[src/rtl/ph_out_txn_ctrl.sv]
// Host OUT-transaction sequencer: OUT token, DATA0, then wait for the handshake.
// NAK, receive error or timeout retries the whole OUT+DATA0 pair up to MAX_RETRY attempts.
module ph_out_txn_ctrl #(
    parameter int unsigned MAX_RETRY = 8,
    parameter int unsigned TIMEOUT   = 255
) (
    input  logic        clock,
    input  logic        reset_n,
    input  logic        start,
    input  logic [3:0]  endp_in,
    input  logic [63:0] data_in,
    input  logic        out_done,
    input  logic        rcv_ACK,
    input  logic        rcv_NAK,
    input  logic        rcv_error,
    output logic        send_OUT,
    output logic        send_DATA0,
    output logic [3:0]  endp,
    output logic [63:0] data,
    output logic        rx_listen,
    output logic        busy,
    output logic        txn_done,
    output logic        txn_ok,
    output logic [3:0]  attempts
);

    typedef enum logic [2:0] {
        StIdle,
        StToken,
        StData,
        StWaitHs,
        StFin
    } state_e;

    localparam logic [3:0] MaxRetryW   = 4'(MAX_RETRY);
    localparam logic [7:0] TimeoutLast = 8'(TIMEOUT - 1);

    state_e     state_q;
    logic [3:0] retry_cnt_q;
    logic [7:0] timeout_cnt_q;

    logic hs_ack;
    logic hs_fail;
    logic last_try;

    // ACK wins over a simultaneous timeout, but not over NAK or error.
    assign hs_ack   = rcv_ACK && !rcv_NAK && !rcv_error;
    assign hs_fail  = rcv_NAK || rcv_error || (timeout_cnt_q == TimeoutLast);
    assign last_try = (retry_cnt_q + 4'd1) == MaxRetryW;

    always_ff @(posedge clock or negedge reset_n) begin
        if (!reset_n) begin
            state_q       <= StIdle;
            retry_cnt_q   <= 4'd0;
            timeout_cnt_q <= 8'd0;
            send_OUT      <= 1'b0;
            send_DATA0    <= 1'b0;
            endp          <= 4'd0;
            data          <= 64'd0;
            rx_listen     <= 1'b0;
            busy          <= 1'b0;
            txn_done      <= 1'b0;
            txn_ok        <= 1'b0;
            attempts      <= 4'd0;
        end else begin
            send_OUT   <= 1'b0;
            send_DATA0 <= 1'b0;
            txn_done   <= 1'b0;
            txn_ok     <= 1'b0;
            unique case (state_q)
                StIdle: begin
                    if (start) begin
                        endp        <= endp_in;
                        data        <= data_in;
                        retry_cnt_q <= 4'd0;
                        busy        <= 1'b1;
                        send_OUT    <= 1'b1;
                        state_q     <= StToken;
                    end
                end
                // The send request pulse doubles as the first-cycle marker.
                StToken: begin
                    if (out_done && !send_OUT) begin
                        send_DATA0 <= 1'b1;
                        state_q    <= StData;
                    end
                end
                StData: begin
                    if (out_done && !send_DATA0) begin
                        timeout_cnt_q <= 8'd0;
                        rx_listen     <= 1'b1;
                        state_q       <= StWaitHs;
                    end
                end
                StWaitHs: begin
                    timeout_cnt_q <= timeout_cnt_q + 8'd1;
                    if (hs_ack) begin
                        rx_listen <= 1'b0;
                        txn_done  <= 1'b1;
                        txn_ok    <= 1'b1;
                        attempts  <= retry_cnt_q + 4'd1;
                        state_q   <= StFin;
                    end else if (hs_fail) begin
                        rx_listen   <= 1'b0;
                        retry_cnt_q <= retry_cnt_q + 4'd1;
                        if (last_try) begin
                            txn_done <= 1'b1;
                            attempts <= MaxRetryW;
                            state_q  <= StFin;
                        end else begin
                            send_OUT <= 1'b1;
                            state_q  <= StToken;
                        end
                    end
                end
                StFin: begin
                    busy    <= 1'b0;
                    state_q <= StIdle;
                end
                default: state_q <= StIdle;
            endcase
        end
    end

endmodule

[config.mk]
export PLATFORM = ihp-sg13g2
export DESIGN_NAME = ph_out_txn_ctrl
export DESIGN_NICKNAME = d
export VERILOG_FILES = /design/src/rtl/ph_out_txn_ctrl.sv
export SDC_FILE = /design/constraint.sdc
export NUM_CORES = 1
export LEC_CHECK = 0
export BUFFER_PORTS_ARGS = -buffer_cell sg13g2_buf_2
export CORE_MARGIN = 25
export CORE_UTILIZATION = 48
export CTS_BUF_LIST = sg13g2_buf_4
export CTS_CLUSTER_DIAMETER = 80
export DETAILED_ROUTE_END_ITERATION = 8
export PLACE_DENSITY = 0.89
export SLEW_MARGIN = 10
export SYNTH_ARGS = -nofsm -noshare
export SYNTH_HDL_FRONTEND = slang
export SYNTH_SLANG_ARGS = --single-unit
[constraint.sdc]
create_clock -name clock -period 2.11 [get_ports clock]
set_input_delay 0.1055 -clock clock [delete_from_list [all_inputs] [get_ports clock]]
set_output_delay 0.1055 -clock clock [all_outputs]
set_load 0.02 [all_outputs]
==> results of run 1 <==
[final cells by class]
class | count | area share [%]
Sequential cell | 93 | 47.1
Timing Repair Buffer | 246 | 27.7
Multi-Input combinational cell | 159 | 21.9
Clock buffer | 17 | 2.55
Inverter | 8 | 0.469
Clock inverter | 3 | 0.169
[power breakdown]
part	total, µW	internal [µW]	switching [µW]
logic	2080	1020	1060
registers	3810	3490	322
clock network	668	298	369
[kinds of logic (layout without fill, tap and decap cells)]
group | after synthesis | after routing | synth area share, %
AND/OR/NAND/NOR | 57 | 57 | 7.31
XOR/XNOR | 3 | 3 | 0.614
buffers and inverters | 18 | 274 | 5.91
flip-flops | 93 | 93 | 64.2
AO/OA/AOI/OAI | 30 | 30 | 4.32
multiplexers | 69 | 69 | 17.6
[flip-flops by register name, indices dropped and copies added, names as in the netlist]
signal and count:
state_q 3, retry_cnt_q 4, attempts 4, send_DATA0 1, endp 4, txn_ok 1
data 64, timeout_cnt_q 8, rx_listen 1, send_OUT 1, txn_done 1, busy 1
[critical path, delay by kind of cell (launching register included)]
family / cells / cell delay (ns)
and+or+nand+nor: 3 / 0.32
buffers and inverters: 2 / 0.53
DFF: 1 / 0.26
muxes: 1 / 0.22
[how the worst max path moves through the flow]
stage | startpoint | endpoint | depth (start not counted)
global route | state_q[0]$_DFFE_PN0P_ | send_OUT$_DFF_PN0_ | 6
detailed placement | state_q[1]$_DFFE_PN0P_ | data[5]$_DFFE_PN0P_ | 6
CTS | state_q[1]$_DFFE_PN0P_ | data[5]$_DFFE_PN0P_ | 6
floorplan | state_q[1]$_DFFE_PN0P_ | timeout_cnt_q[7]$_DFFE_PN0P_ | 5
global placement | state_q[1]$_DFFE_PN0P_ | data[5]$_DFFE_PN0P_ | 6
finish | state_q[1]$_DFFE_PN0P_ | data[6]$_DFFE_PN0P_ | 6
[per-layer routing]
layer	vias to the layer above	share of wire (%)	global-route usage, %
Metal5	-	0	0
Metal3	69	37	10.4
Metal4	0	2.8	0.232
Metal1	1529	-	-
Metal2	1415	60	18.1
[layout by cell type (no fill, tap or decap), drive strengths merged]
| cell | synthesis | layout |
|---|---|---|
| a21o | 4 | 4 |
| a21oi | 10 | 10 |
| a221oi | 1 | 1 |
| a22oi | 2 | 2 |
| and2 | 4 | 4 |
| and4 | 3 | 3 |
| buf | 10 | 196 |
| dfrbpq | 93 | 93 |
| dlygate4sd3 | 0 | 67 |
| inv | 8 | 11 |
| mux2 | 69 | 69 |
| nand2 | 7 | 7 |
| nand2b | 5 | 5 |
| nand3 | 7 | 7 |
| nand3b | 1 | 1 |
| nor2 | 15 | 15 |
| nor2b | 8 | 8 |
| nor3 | 3 | 3 |
| o21ai | 13 | 13 |
| or2 | 3 | 3 |
| or3 | 1 | 1 |
| xnor2 | 1 | 1 |
| xor2 | 2 | 2 |
[repair_timing]
action	CTS	global route
hold endpoints to repair	21	46
endpoints found under the setup margin	0	0
hold buffers	21	46
[through the flow]
| stage | area (µm²) | util [%] | cells | hold slack [ns] |
|---|---|---|---|---|
| after floorplan | 7100 | - | 270 | 0.203 |
| after CTS | 8910 | 62.9 | 480 | 0.0000539 |
| final | 9670 | 68.2 | 526 | 0.0235 |
| after global placement | 8310 | 58.6 | 439 | 0.280 |
| after detailed placement | 8310 | 58.6 | 439 | 0.289 |
| after global routing | 9670 | 68.2 | 526 | -0.00543 |
==> flow_summary.toml, run 1 <==
[status]
status = "finished, violations left"
violations = "fanout limit"

[clock_network]
htreeDepth = 4
cts_sinks = 93
root_buffer = "buf_4"
cts.path.max_buffers = 2
cts_tree = "done"
cts_resized = 0
numCtsBuffers = 17
cts.clk_slew.worst_paths_ns = 0.05
cts_setup_buffers = 0
clk_latency_ns = 0.29

[final_layout]
n_antenna_cell = 0
nNetsFinal = 600
n_fill_cell = 580
drive_above_1_share_pct = 34.4
multi_input_area_um2 = 2120
seq_area_um2 = 4560
syn_to_final_growth_pct = 36.2

[worst_setup_path]
r2r_start = "state_q[1]$_DFFE_PN0P_"
cp_data_arrival_time_ns = 1.61
slowest_delay_ns = 0.27
cp-end-kind = "flip-flop"
start_kind = "flip-flop"
cp.required_ns = 2.28
path_common_cell = "buf_1"
slowest_stage = "buf_1"
r2r_slack_ns = 0.67
crit_fanout = 8
r2r-end = "data[6]$_DFFE_PN0P_"
crit_chain = "nor2_2 > nand2_2 > or2_1 > buf_1 > buf_1 > mux2_1"
critPathKind = "reg -> reg"
reg2reg_depth = 6

[timing]
setup_viol = 0
setup_tns_ns = 0
finClkSkew_ns = 0.00644
max-slew-margin-rel_pct = 86.5
drv_fanout = 1
worst_pin_slew_ns = 0.338
hold_viol_final = 0
finalCritPeriodShare_pct = 68.2
max_clock_freq_mhz = 695
slew_violations = 0
period_needed_ns = 1.44
rsz0062_at_grt = "false"
fin_ws_ns = 0.671

[detailed_routing]
metal4_length_um = 482
initialDrtViolationCount = 139
ant_nets = 0
drt-total-wl_mm = 17.4
wl_per_cell_um = 33.1
post-route-drc-count = 0
wl_metal2_mm = 10.4
viasPerCell = 5.73
wl_metal3_mm = 6.51
dr.pass1.iters = 4
vias = 3013

[die]
initial_core_util_pct = 50.1
coreArea_um2 = 14200
die_h_um = 172
row_count = 31
die-area_um2 = 29400
pin_count = 153
num_tap_cells = 0
die_x_um = 172

[grt]
grt_max_degree = 17
grt_antenna_before_repair = 0
grt_use_total_pct = 6.95
grt_overflow = 0
first_global_vias = 2966
grt_pass1_wl_mm = 22.1

[power_and_ir_drop]
irDropWorstVdd_uv = 8940
power.leakage_uw = 0.376
power_density_nw_per_um2 = 678
power.total_uw = 6560

[hold_path]
whs_path_depth = 2
worst_hold_path_type = "in -> reg"
hp-start = "data_in[19]"
hold_end = "data[19]$_DFFE_PN0P_"

[job]
drv_cap = 0

[placement]
io_buffers = 152
gp_congestion = 0.590
dpl.hpwl_mm = 12.5
pre_cts_slack_ns = 0.691

[yosys]
syn_nets = 345
synth_most_common_cell = "dfrbpq_1"
synth_seq_cells = 93
ys_dominant_reg_cell = "dfrbpq_1"
yosysWarnings = 1
netlist_top_cells_count = "dfrbpq_1, mux2_1, nor2_1"
synthesis.area_um2 = 7100
postSynthAreaPerCell_um2 = 26.3
yosysTopAreaCell = "dfrbpq_1"
synth_top_area_share_pct = 64.2
ys_seq_area_share_pct = 64.2
syn-instance-count = 270
ys_types = 31
yosys-top-cells-area = "dfrbpq_1, mux2_1, buf_16, o21ai_1, nor2_1"
Power figures use the tool's default switching activity.
==> run 2, diff against run 1 <==
--- a/config.mk
+++ b/config.mk
@@ -5,13 +5,14 @@
 export SDC_FILE = /design/constraint.sdc
 export NUM_CORES = 1
 export LEC_CHECK = 0
+export ABC_AREA = 1
 export BUFFER_PORTS_ARGS = -buffer_cell sg13g2_buf_2
 export CORE_MARGIN = 25
 export CORE_UTILIZATION = 48
 export CTS_BUF_LIST = sg13g2_buf_4
 export CTS_CLUSTER_DIAMETER = 80
 export DETAILED_ROUTE_END_ITERATION = 8
-export PLACE_DENSITY = 0.89
+export PLACE_DENSITY = 0.9
 export SLEW_MARGIN = 10
 export SYNTH_ARGS = -nofsm -noshare
 export SYNTH_HDL_FRONTEND = slang
==> constraint.sdc (replaced) <==
create_clock -name clock -period 1.5 [get_ports clock]
set_input_delay 0.075 -clock clock [delete_from_list [all_inputs] [get_ports clock]]
set_output_delay 0.075 -clock clock [all_outputs]
set_load 0.02 [all_outputs]
==> run 2 against run 1 <==
Net effect:
- the run still ends with fanout limit unresolved
- final cell count up 6.3%
- setup slack worse by 0.35 ns
- core utilization increased by 1.7 points
- register-to-register slack lost 0.35 ns
- die area is 1.0% lower
- first-iteration DRC count grew 12%
- synthesized cell count up 8.9%
- clock power up 41%
- sequential share of layout area is 0.80 points lower
- critical path type unchanged
- largest power group unchanged
==> flow_summary.toml, run 2 <==
[final_layout]
final_cell_mix = "buf_2, dfrbpq_1, dlygate4sd3_1"
reg_top3 = "data: 64 flops, timeout_cnt_q: 8 flops"
final_common_cell = "buf_2"
largest_reg_flops = 64
largest_register = "data"
nNetsFinal = 633
syn_to_final_growth_pct = 40.6
n_antenna_cell = 0
drive_above_1_share_pct = 32.2

[timing]
worst_pin_slew_ns = 0.249
finClkSkew_ns = 0.00656
max_clock_freq_mhz = 851
max-slew-margin-rel_pct = 90.1
finalCritPeriodShare_pct = 78.4
hold_viol_final = 0
slew_violations = 0
rsz0062_at_grt = "false"
setup_viol = 0
drv_fanout = 1
setup_tns_ns = 0
period_needed_ns = 1.18

[clock_network]
cts_sinks = 93
cts_tree = "done"
clk_latency_ns = 0.29
root_buffer = "buf_4"
numCtsBuffers = 17
cts.path.max_buffers = 2
cts_resized = 0
cts.clk_slew.worst_paths_ns = 0.05
htreeDepth = 4

[worst_setup_path]
cp.required_ns = 1.67
crit_chain = "nor2_1 > nand3_1 > buf_2 > buf_1 > buf_1 > mux2_1"
slowest_delay_ns = 0.22
cp_data_arrival_time_ns = 1.34
reg2reg_depth = 6
cp-end-kind = "flip-flop"
path_common_cell = "buf_1"
start_kind = "flip-flop"
slowest_stage = "dfrbpq_1"
critPathKind = "reg -> reg"
crit_fanout = 8

[yosys]
synth_seq_cells = 93
synthesis.area_um2 = 6990
netlist_top_cells_count = "dfrbpq_1, mux2_1, nand2_1"
syn-instance-count = 294
synth_most_common_cell = "dfrbpq_1"
synth_top_area_share_pct = 65.1
yosys-top-cells-area = "dfrbpq_1, mux2_1, nand2_1, nand3_1, buf_8"
syn_nets = 369
yosysWarnings = 1
postSynthAreaPerCell_um2 = 23.8
yosysTopAreaCell = "dfrbpq_1"
ys_types = 24
ys_dominant_reg_cell = "dfrbpq_1"
ys_seq_area_share_pct = 65.1

[power_and_ir_drop]
irDropWorstVdd_uv = 10200
switching_power_uw = 2510
power.total_uw = 9250
seqPwrFrac_pct = 57.2
clock_power_share_pct = 10.2
p_comb_share_pct = 32.6
p_int_uw = 6740
switching_share_pct = 27.2
power.leakage_uw = 0.352
power_density_nw_per_um2 = 941

[die]
die_h_um = 171
num_tap_cells = 0
coreArea_um2 = 14100
row_count = 31
die_x_um = 171
die-area_um2 = 29100
initial_core_util_pct = 49.7
pin_count = 153

[detailed_routing]
initialDrtViolationCount = 155
dr.pass1.iters = 5
post-route-drc-count = 0
drt-total-wl_mm = 17.9
viasPerCell = 5.60
ant_nets = 0
vias = 3132
wl_per_cell_um = 32.1

[grt]
grt_antenna_before_repair = 0
grt_overflow = 0
grt_use_total_pct = 8.38
grt_pass1_wl_mm = 26.4
first_global_vias = 3346
grt_max_degree = 17

[status]
violations = "fanout limit"
status = "finished, violations left"

[hold_path]
whs_path_depth = 3
worst_hold_path_type = "in -> reg"

[placement]
io_buffers = 152
gp_congestion = 0.598
dpl.hpwl_mm = 12.7

[job]
drv_cap = 0
[run 2: what timing repair did]
action | 4_1_cts | 5_1_grt
hold buffers | 70 | 0
setup buffers | 0 | 0
endpoints found under the hold margin | 71 | 0
setup endpoints to repair | 0 | 0
[run 2: power by group through the flow]
| stage | Combinational, µW | Clock, µW | Sequential (µW) |
|---|---|---|---|
| floorplan | 1240 | 0 | 5790 |
| global placement | 2820 | 0 | 5260 |
| detailed placement | 2890 | 0 | 5310 |
| CTS | 3020 | 972 | 5280 |
| global route | 3250 | 1060 | 5390 |
| finish | 3020 | 942 | 5300 |
[run 2: logic make-up after synthesis]
| kind of cell | count (synthesis) | synth area share, % |
|---|---|---|
| DFF | 93 | 65.1 |
| muxes | 68 | 17.6 |
| buffers and inverters | 30 | 4.49 |
| AOI/OAI and AO/OA | 20 | 2.80 |
| xor gates and xnor gates | 2 | 0.415 |
| and+or+nand+nor | 81 | 9.52 |
[run 2: worst paths after layout]
path                                   startpoint                    to  slack [ns]
min reg2reg                    send_OUT$_DFF_PN0_  send_DATA0$_DFF_PN0_        0.29
max                        state_q[0]$_DFFE_PN0P_  data[61]$_DFFE_PN0P_        0.32
min                                       rcv_ACK      txn_ok$_DFF_PN0_        0.08
max in group asynchronous                 reset_n  data[60]$_DFFE_PN0P_        0.58
max reg2reg                state_q[0]$_DFFE_PN0P_  data[61]$_DFFE_PN0P_        0.32
min in group asynchronous                 reset_n    txn_done$_DFF_PN0_        0.37
[run 2: final cells by class]
class	instances	area, µm²
Timing Repair Buffer	254	2760
Sequential cell	93	4560
Multi-Input combinational cell	171	2120
Fill cell	598	4230
Clock inverter	3	16.3
Clock buffer	17	247
Inverter	21	132
[run 2: critical path: cells and delay by family, from the launching register on]
kind	cells	cell delay, ns
multiplexers	1	0.14
AND/OR/NAND/NOR	2	0.24
flip-flops	1	0.22
buffers and inverters	3	0.45
[run 2: metrics by stage]
stage	hold WS, ns	util, %	setup WS, ns	instances	cell area (µm²)
after detailed placement	0.249	59.9	0.332	469	8430
after global placement	0.244	59.9	0.391	469	8430
final	0.0838	69.9	0.325	559	9830
after global routing	0.0869	69.9	0.216	559	9830
after CTS	0.0675	69.9	0.307	559	9830
after floorplan	0.163	-	0.596	294	6990
[run 2: metal layers]
metal / wire length (µm) / GRT usage (%) / vias up
Metal1: - / - / 1602
Metal2: 10200 / 22.3 / 1479
Metal3: 7230 / 12.0 / 51
Metal4: 526 / 0.499 / 0
Metal5: 0 / 0 / -
==> run 3, diff against run 2 <==
--- a/config.mk
+++ b/config.mk
@@ -5,10 +5,10 @@
 export SDC_FILE = /design/constraint.sdc
 export NUM_CORES = 1
 export LEC_CHECK = 0
-export ABC_AREA = 1
+export ABC_AREA = 0
 export BUFFER_PORTS_ARGS = -buffer_cell sg13g2_buf_2
 export CORE_MARGIN = 25
-export CORE_UTILIZATION = 48
+export CORE_UTILIZATION = 46
 export CTS_BUF_LIST = sg13g2_buf_4
 export CTS_CLUSTER_DIAMETER = 80
 export DETAILED_ROUTE_END_ITERATION = 8
==> constraint.sdc (replaced) <==
create_clock -name clock -period 1.04 [get_ports clock]
set_input_delay 0.052 -clock clock [delete_from_list [all_inputs] [get_ports clock]]
set_output_delay 0.052 -clock clock [all_outputs]
set_load 0.02 [all_outputs]
==> run 3 against run 2 <==
Net effect:
- wire length up 2.2%
- power grew 47%
- critical path type unchanged
- critical endpoint is now state_q[2]$_DFFE_PN0P_
- clock skew about the same
- register-to-register slack got worse by 0.31 ns
- largest power group unchanged
- count of clock-buffer cells in the layout did not move
- non-clock buffer count rose by 31
- die area rose by 4.1%
- global-route usage down 0.55 points
- the run still ends with fanout limit unresolved
- combinational power increased by 53%
==> flow_summary.toml, run 3 (synthesis gave the netlist of run 1 again) <==
[worst_setup_path]
cp_data_arrival_time_ns = 1.19
crit_chain = "and4_1 > and4_2 > nand2b_1 > a21oi_2 > buf_1 > inv_1"
crit_buf_inv = 2
crit_fanout = 6
critPathKind = "reg -> reg"
r2r_slack_ns = 0.01
slowest_stage = "and4_2"
cp-end-kind = "flip-flop"
cp_top_family = "simple AND/OR/NAND/NOR gates"
slowest_delay_ns = 0.21
start_kind = "flip-flop"
cp.required_ns = 1.21

[grt]
grt_use_metal4_pct = 0.333
grt_pass1_wl_mm = 26.2
grt_antenna_before_repair = 0
gr-max-usage-layer = "Metal2"
grt_max_degree = 17
use_metal3_pct = 11.1
first_global_vias = 3330
grtUsagemetal2_pct = 21.0
grt_use_total_pct = 7.83
grt_overflow = 0

[final_layout]
n_antenna_cell = 0
multi_input_area_um2 = 2130
nNetsFinal = 639
final_cell_mix = "buf_2, dfrbpq_1, dlygate4sd3_1"
n_fill_cell = 625
seq_area_um2 = 4560
final_area_um2 = 10200
largest_reg_flops = 64
drive_above_1_share_pct = 35.9
largest_register = "data"
final_common_cell = "buf_2"
reg_top3 = "data: 64 flops, timeout_cnt_q: 8 flops"
syn_to_final_growth_pct = 43.5

[timing]
hold_viol_final = 0
max-slew-margin-rel_pct = 88.2
worst_pin_slew_ns = 0.295
hold_slack_ns = 0.0407
drv_fanout = 1
period_needed_ns = 1.03
setup_viol = 0
max_clock_freq_mhz = 975
finClkSkew_ns = 0.00671
rsz0062_at_grt = "true"
slew_violations = 0
fin_ws_ns = 0.0142
finalCritPeriodShare_pct = 98.6

[placement]
pre_cts_slack_ns = -0.00415
dpl.hpwl_mm = 13.0
io_buffers = 152
gp_congestion = 0.567
post_dp_cell_area_um2 = 8580

[die]
die_x_um = 174
num_tap_cells = 0
die_h_um = 174
die-area_um2 = 30300
pin_count = 153
initial_core_util_pct = 47.6
coreArea_um2 = 14900
row_count = 32

[clock_network]
cts_sinks = 93
htreeDepth = 4
cts.clk_slew.worst_paths_ns = 0.05
numCtsBuffers = 17
cts_tree = "done"
root_buffer = "buf_4"
cts.path.max_buffers = 2
clk_latency_ns = 0.28

[power_and_ir_drop]
irDropWorstVdd_uv = 20700
power.leakage_uw = 0.397
power_density_nw_per_um2 = 1340

[hold_path]
worst_hold_path_type = "in -> reg"

[job]
drv_cap = 0

[detailed_routing]
drt-total-wl_mm = 18.3
wl_metal3_mm = 7.28
initialDrtViolationCount = 207
vias = 3208
post-route-drc-count = 0
wl_per_cell_um = 32.4
ant_nets = 0
dr.pass1.iters = 4
metal4_length_um = 568
wl_metal2_mm = 10.5
viasPerCell = 5.68

[status]
violations = "fanout limit"
status = "finished, violations left"
==> run 3: cell types whose count changed in the layout (fill, tap and decap cells not counted), moves of 4 or more <==
| cell | before | now |
|---|---|---|
| inv_1 | 22 | 10 |
| nor2b_1 | 0 | 7 |
| buf_1 | 31 | 43 |
| nand3_1 | 19 | 7 |
| buf_8 | 0 | 9 |
| a21o_1 | 0 | 4 |
| nand2_1 | 36 | 5 |
| a21oi_1 | 4 | 8 |
| buf_4 | 17 | 23 |
==> run 3: repair_timing <==
| item | CTS | global route |
|---|---|---|
| endpoints found under the setup margin | 3 | 66 |
| gates cloned | 0 | 0 |
| hold endpoints to repair | 70 | 1 |
| hold buffers | 70 | 1 |
| pin swaps | 0 | 8 |
| gates resized for setup | 0 | 18 |
| setup buffers | 1 | 10 |
==> run 3: per-layer routing <==
layer   vias up  share of wire [%]
Metal1     1607                  -
Metal2     1514                 57
Metal3       85                 40
Metal4        2                3.1
Metal5        -               0.13
==> run 3: worst paths after layout <==
kind | from | end | cells past startpoint
worst max-delay path | timeout_cnt_q[4]$_DFFE_PN0P_ | state_q[2]$_DFFE_PN0P_ | 6
worst min-delay path | out_done | send_DATA0$_DFF_PN0_ | 4
worst max register to register | timeout_cnt_q[4]$_DFFE_PN0P_ | state_q[2]$_DFFE_PN0P_ | 6
worst min register to register | busy$_DFFE_PN0P_ | busy$_DFFE_PN0P_ | 2
max in group asynchronous | reset_n | data[43]$_DFFE_PN0P_ | 5
min in group asynchronous | reset_n | data[63]$_DFFE_PN0P_ | 2
==> run 3: final cells by class <==
class	count	area share [%]
Inverter	8	0.445
Sequential cell	93	44.8
Timing Repair Buffer	285	31.3
Multi-Input combinational cell	159	20.9
Clock inverter	3	0.160
Clock buffer	17	2.42
==> run 3: report_power, final <==
part	internal [µW]	switching [µW]
Sequential	7080	600
Clock	605	746
Combinational	2330	2280
Total	10000	3620
==> run 3: stage by stage <==
| step | power, µW | utilization [%] | instances | setup TNS, ns |
|---|---|---|---|---|
| after global routing | 14300 | 68.3 | 565 | -0.163 |
| after CTS | 13500 | 67.0 | 554 | 0 |
| final | 13600 | 68.3 | 565 | 0 |
| after detailed placement | 12000 | 57.5 | 463 | -0.00415 |
| after floorplan | 10300 | - | 270 | 0 |
| after global placement | 11800 | 57.5 | 462 | 0 |
==> run 3: tightest hold or removal path, delay by kind of cell <==
family,cells,cell delay (ns)
buf+inv,1,0.06
simple gates,3,0.17
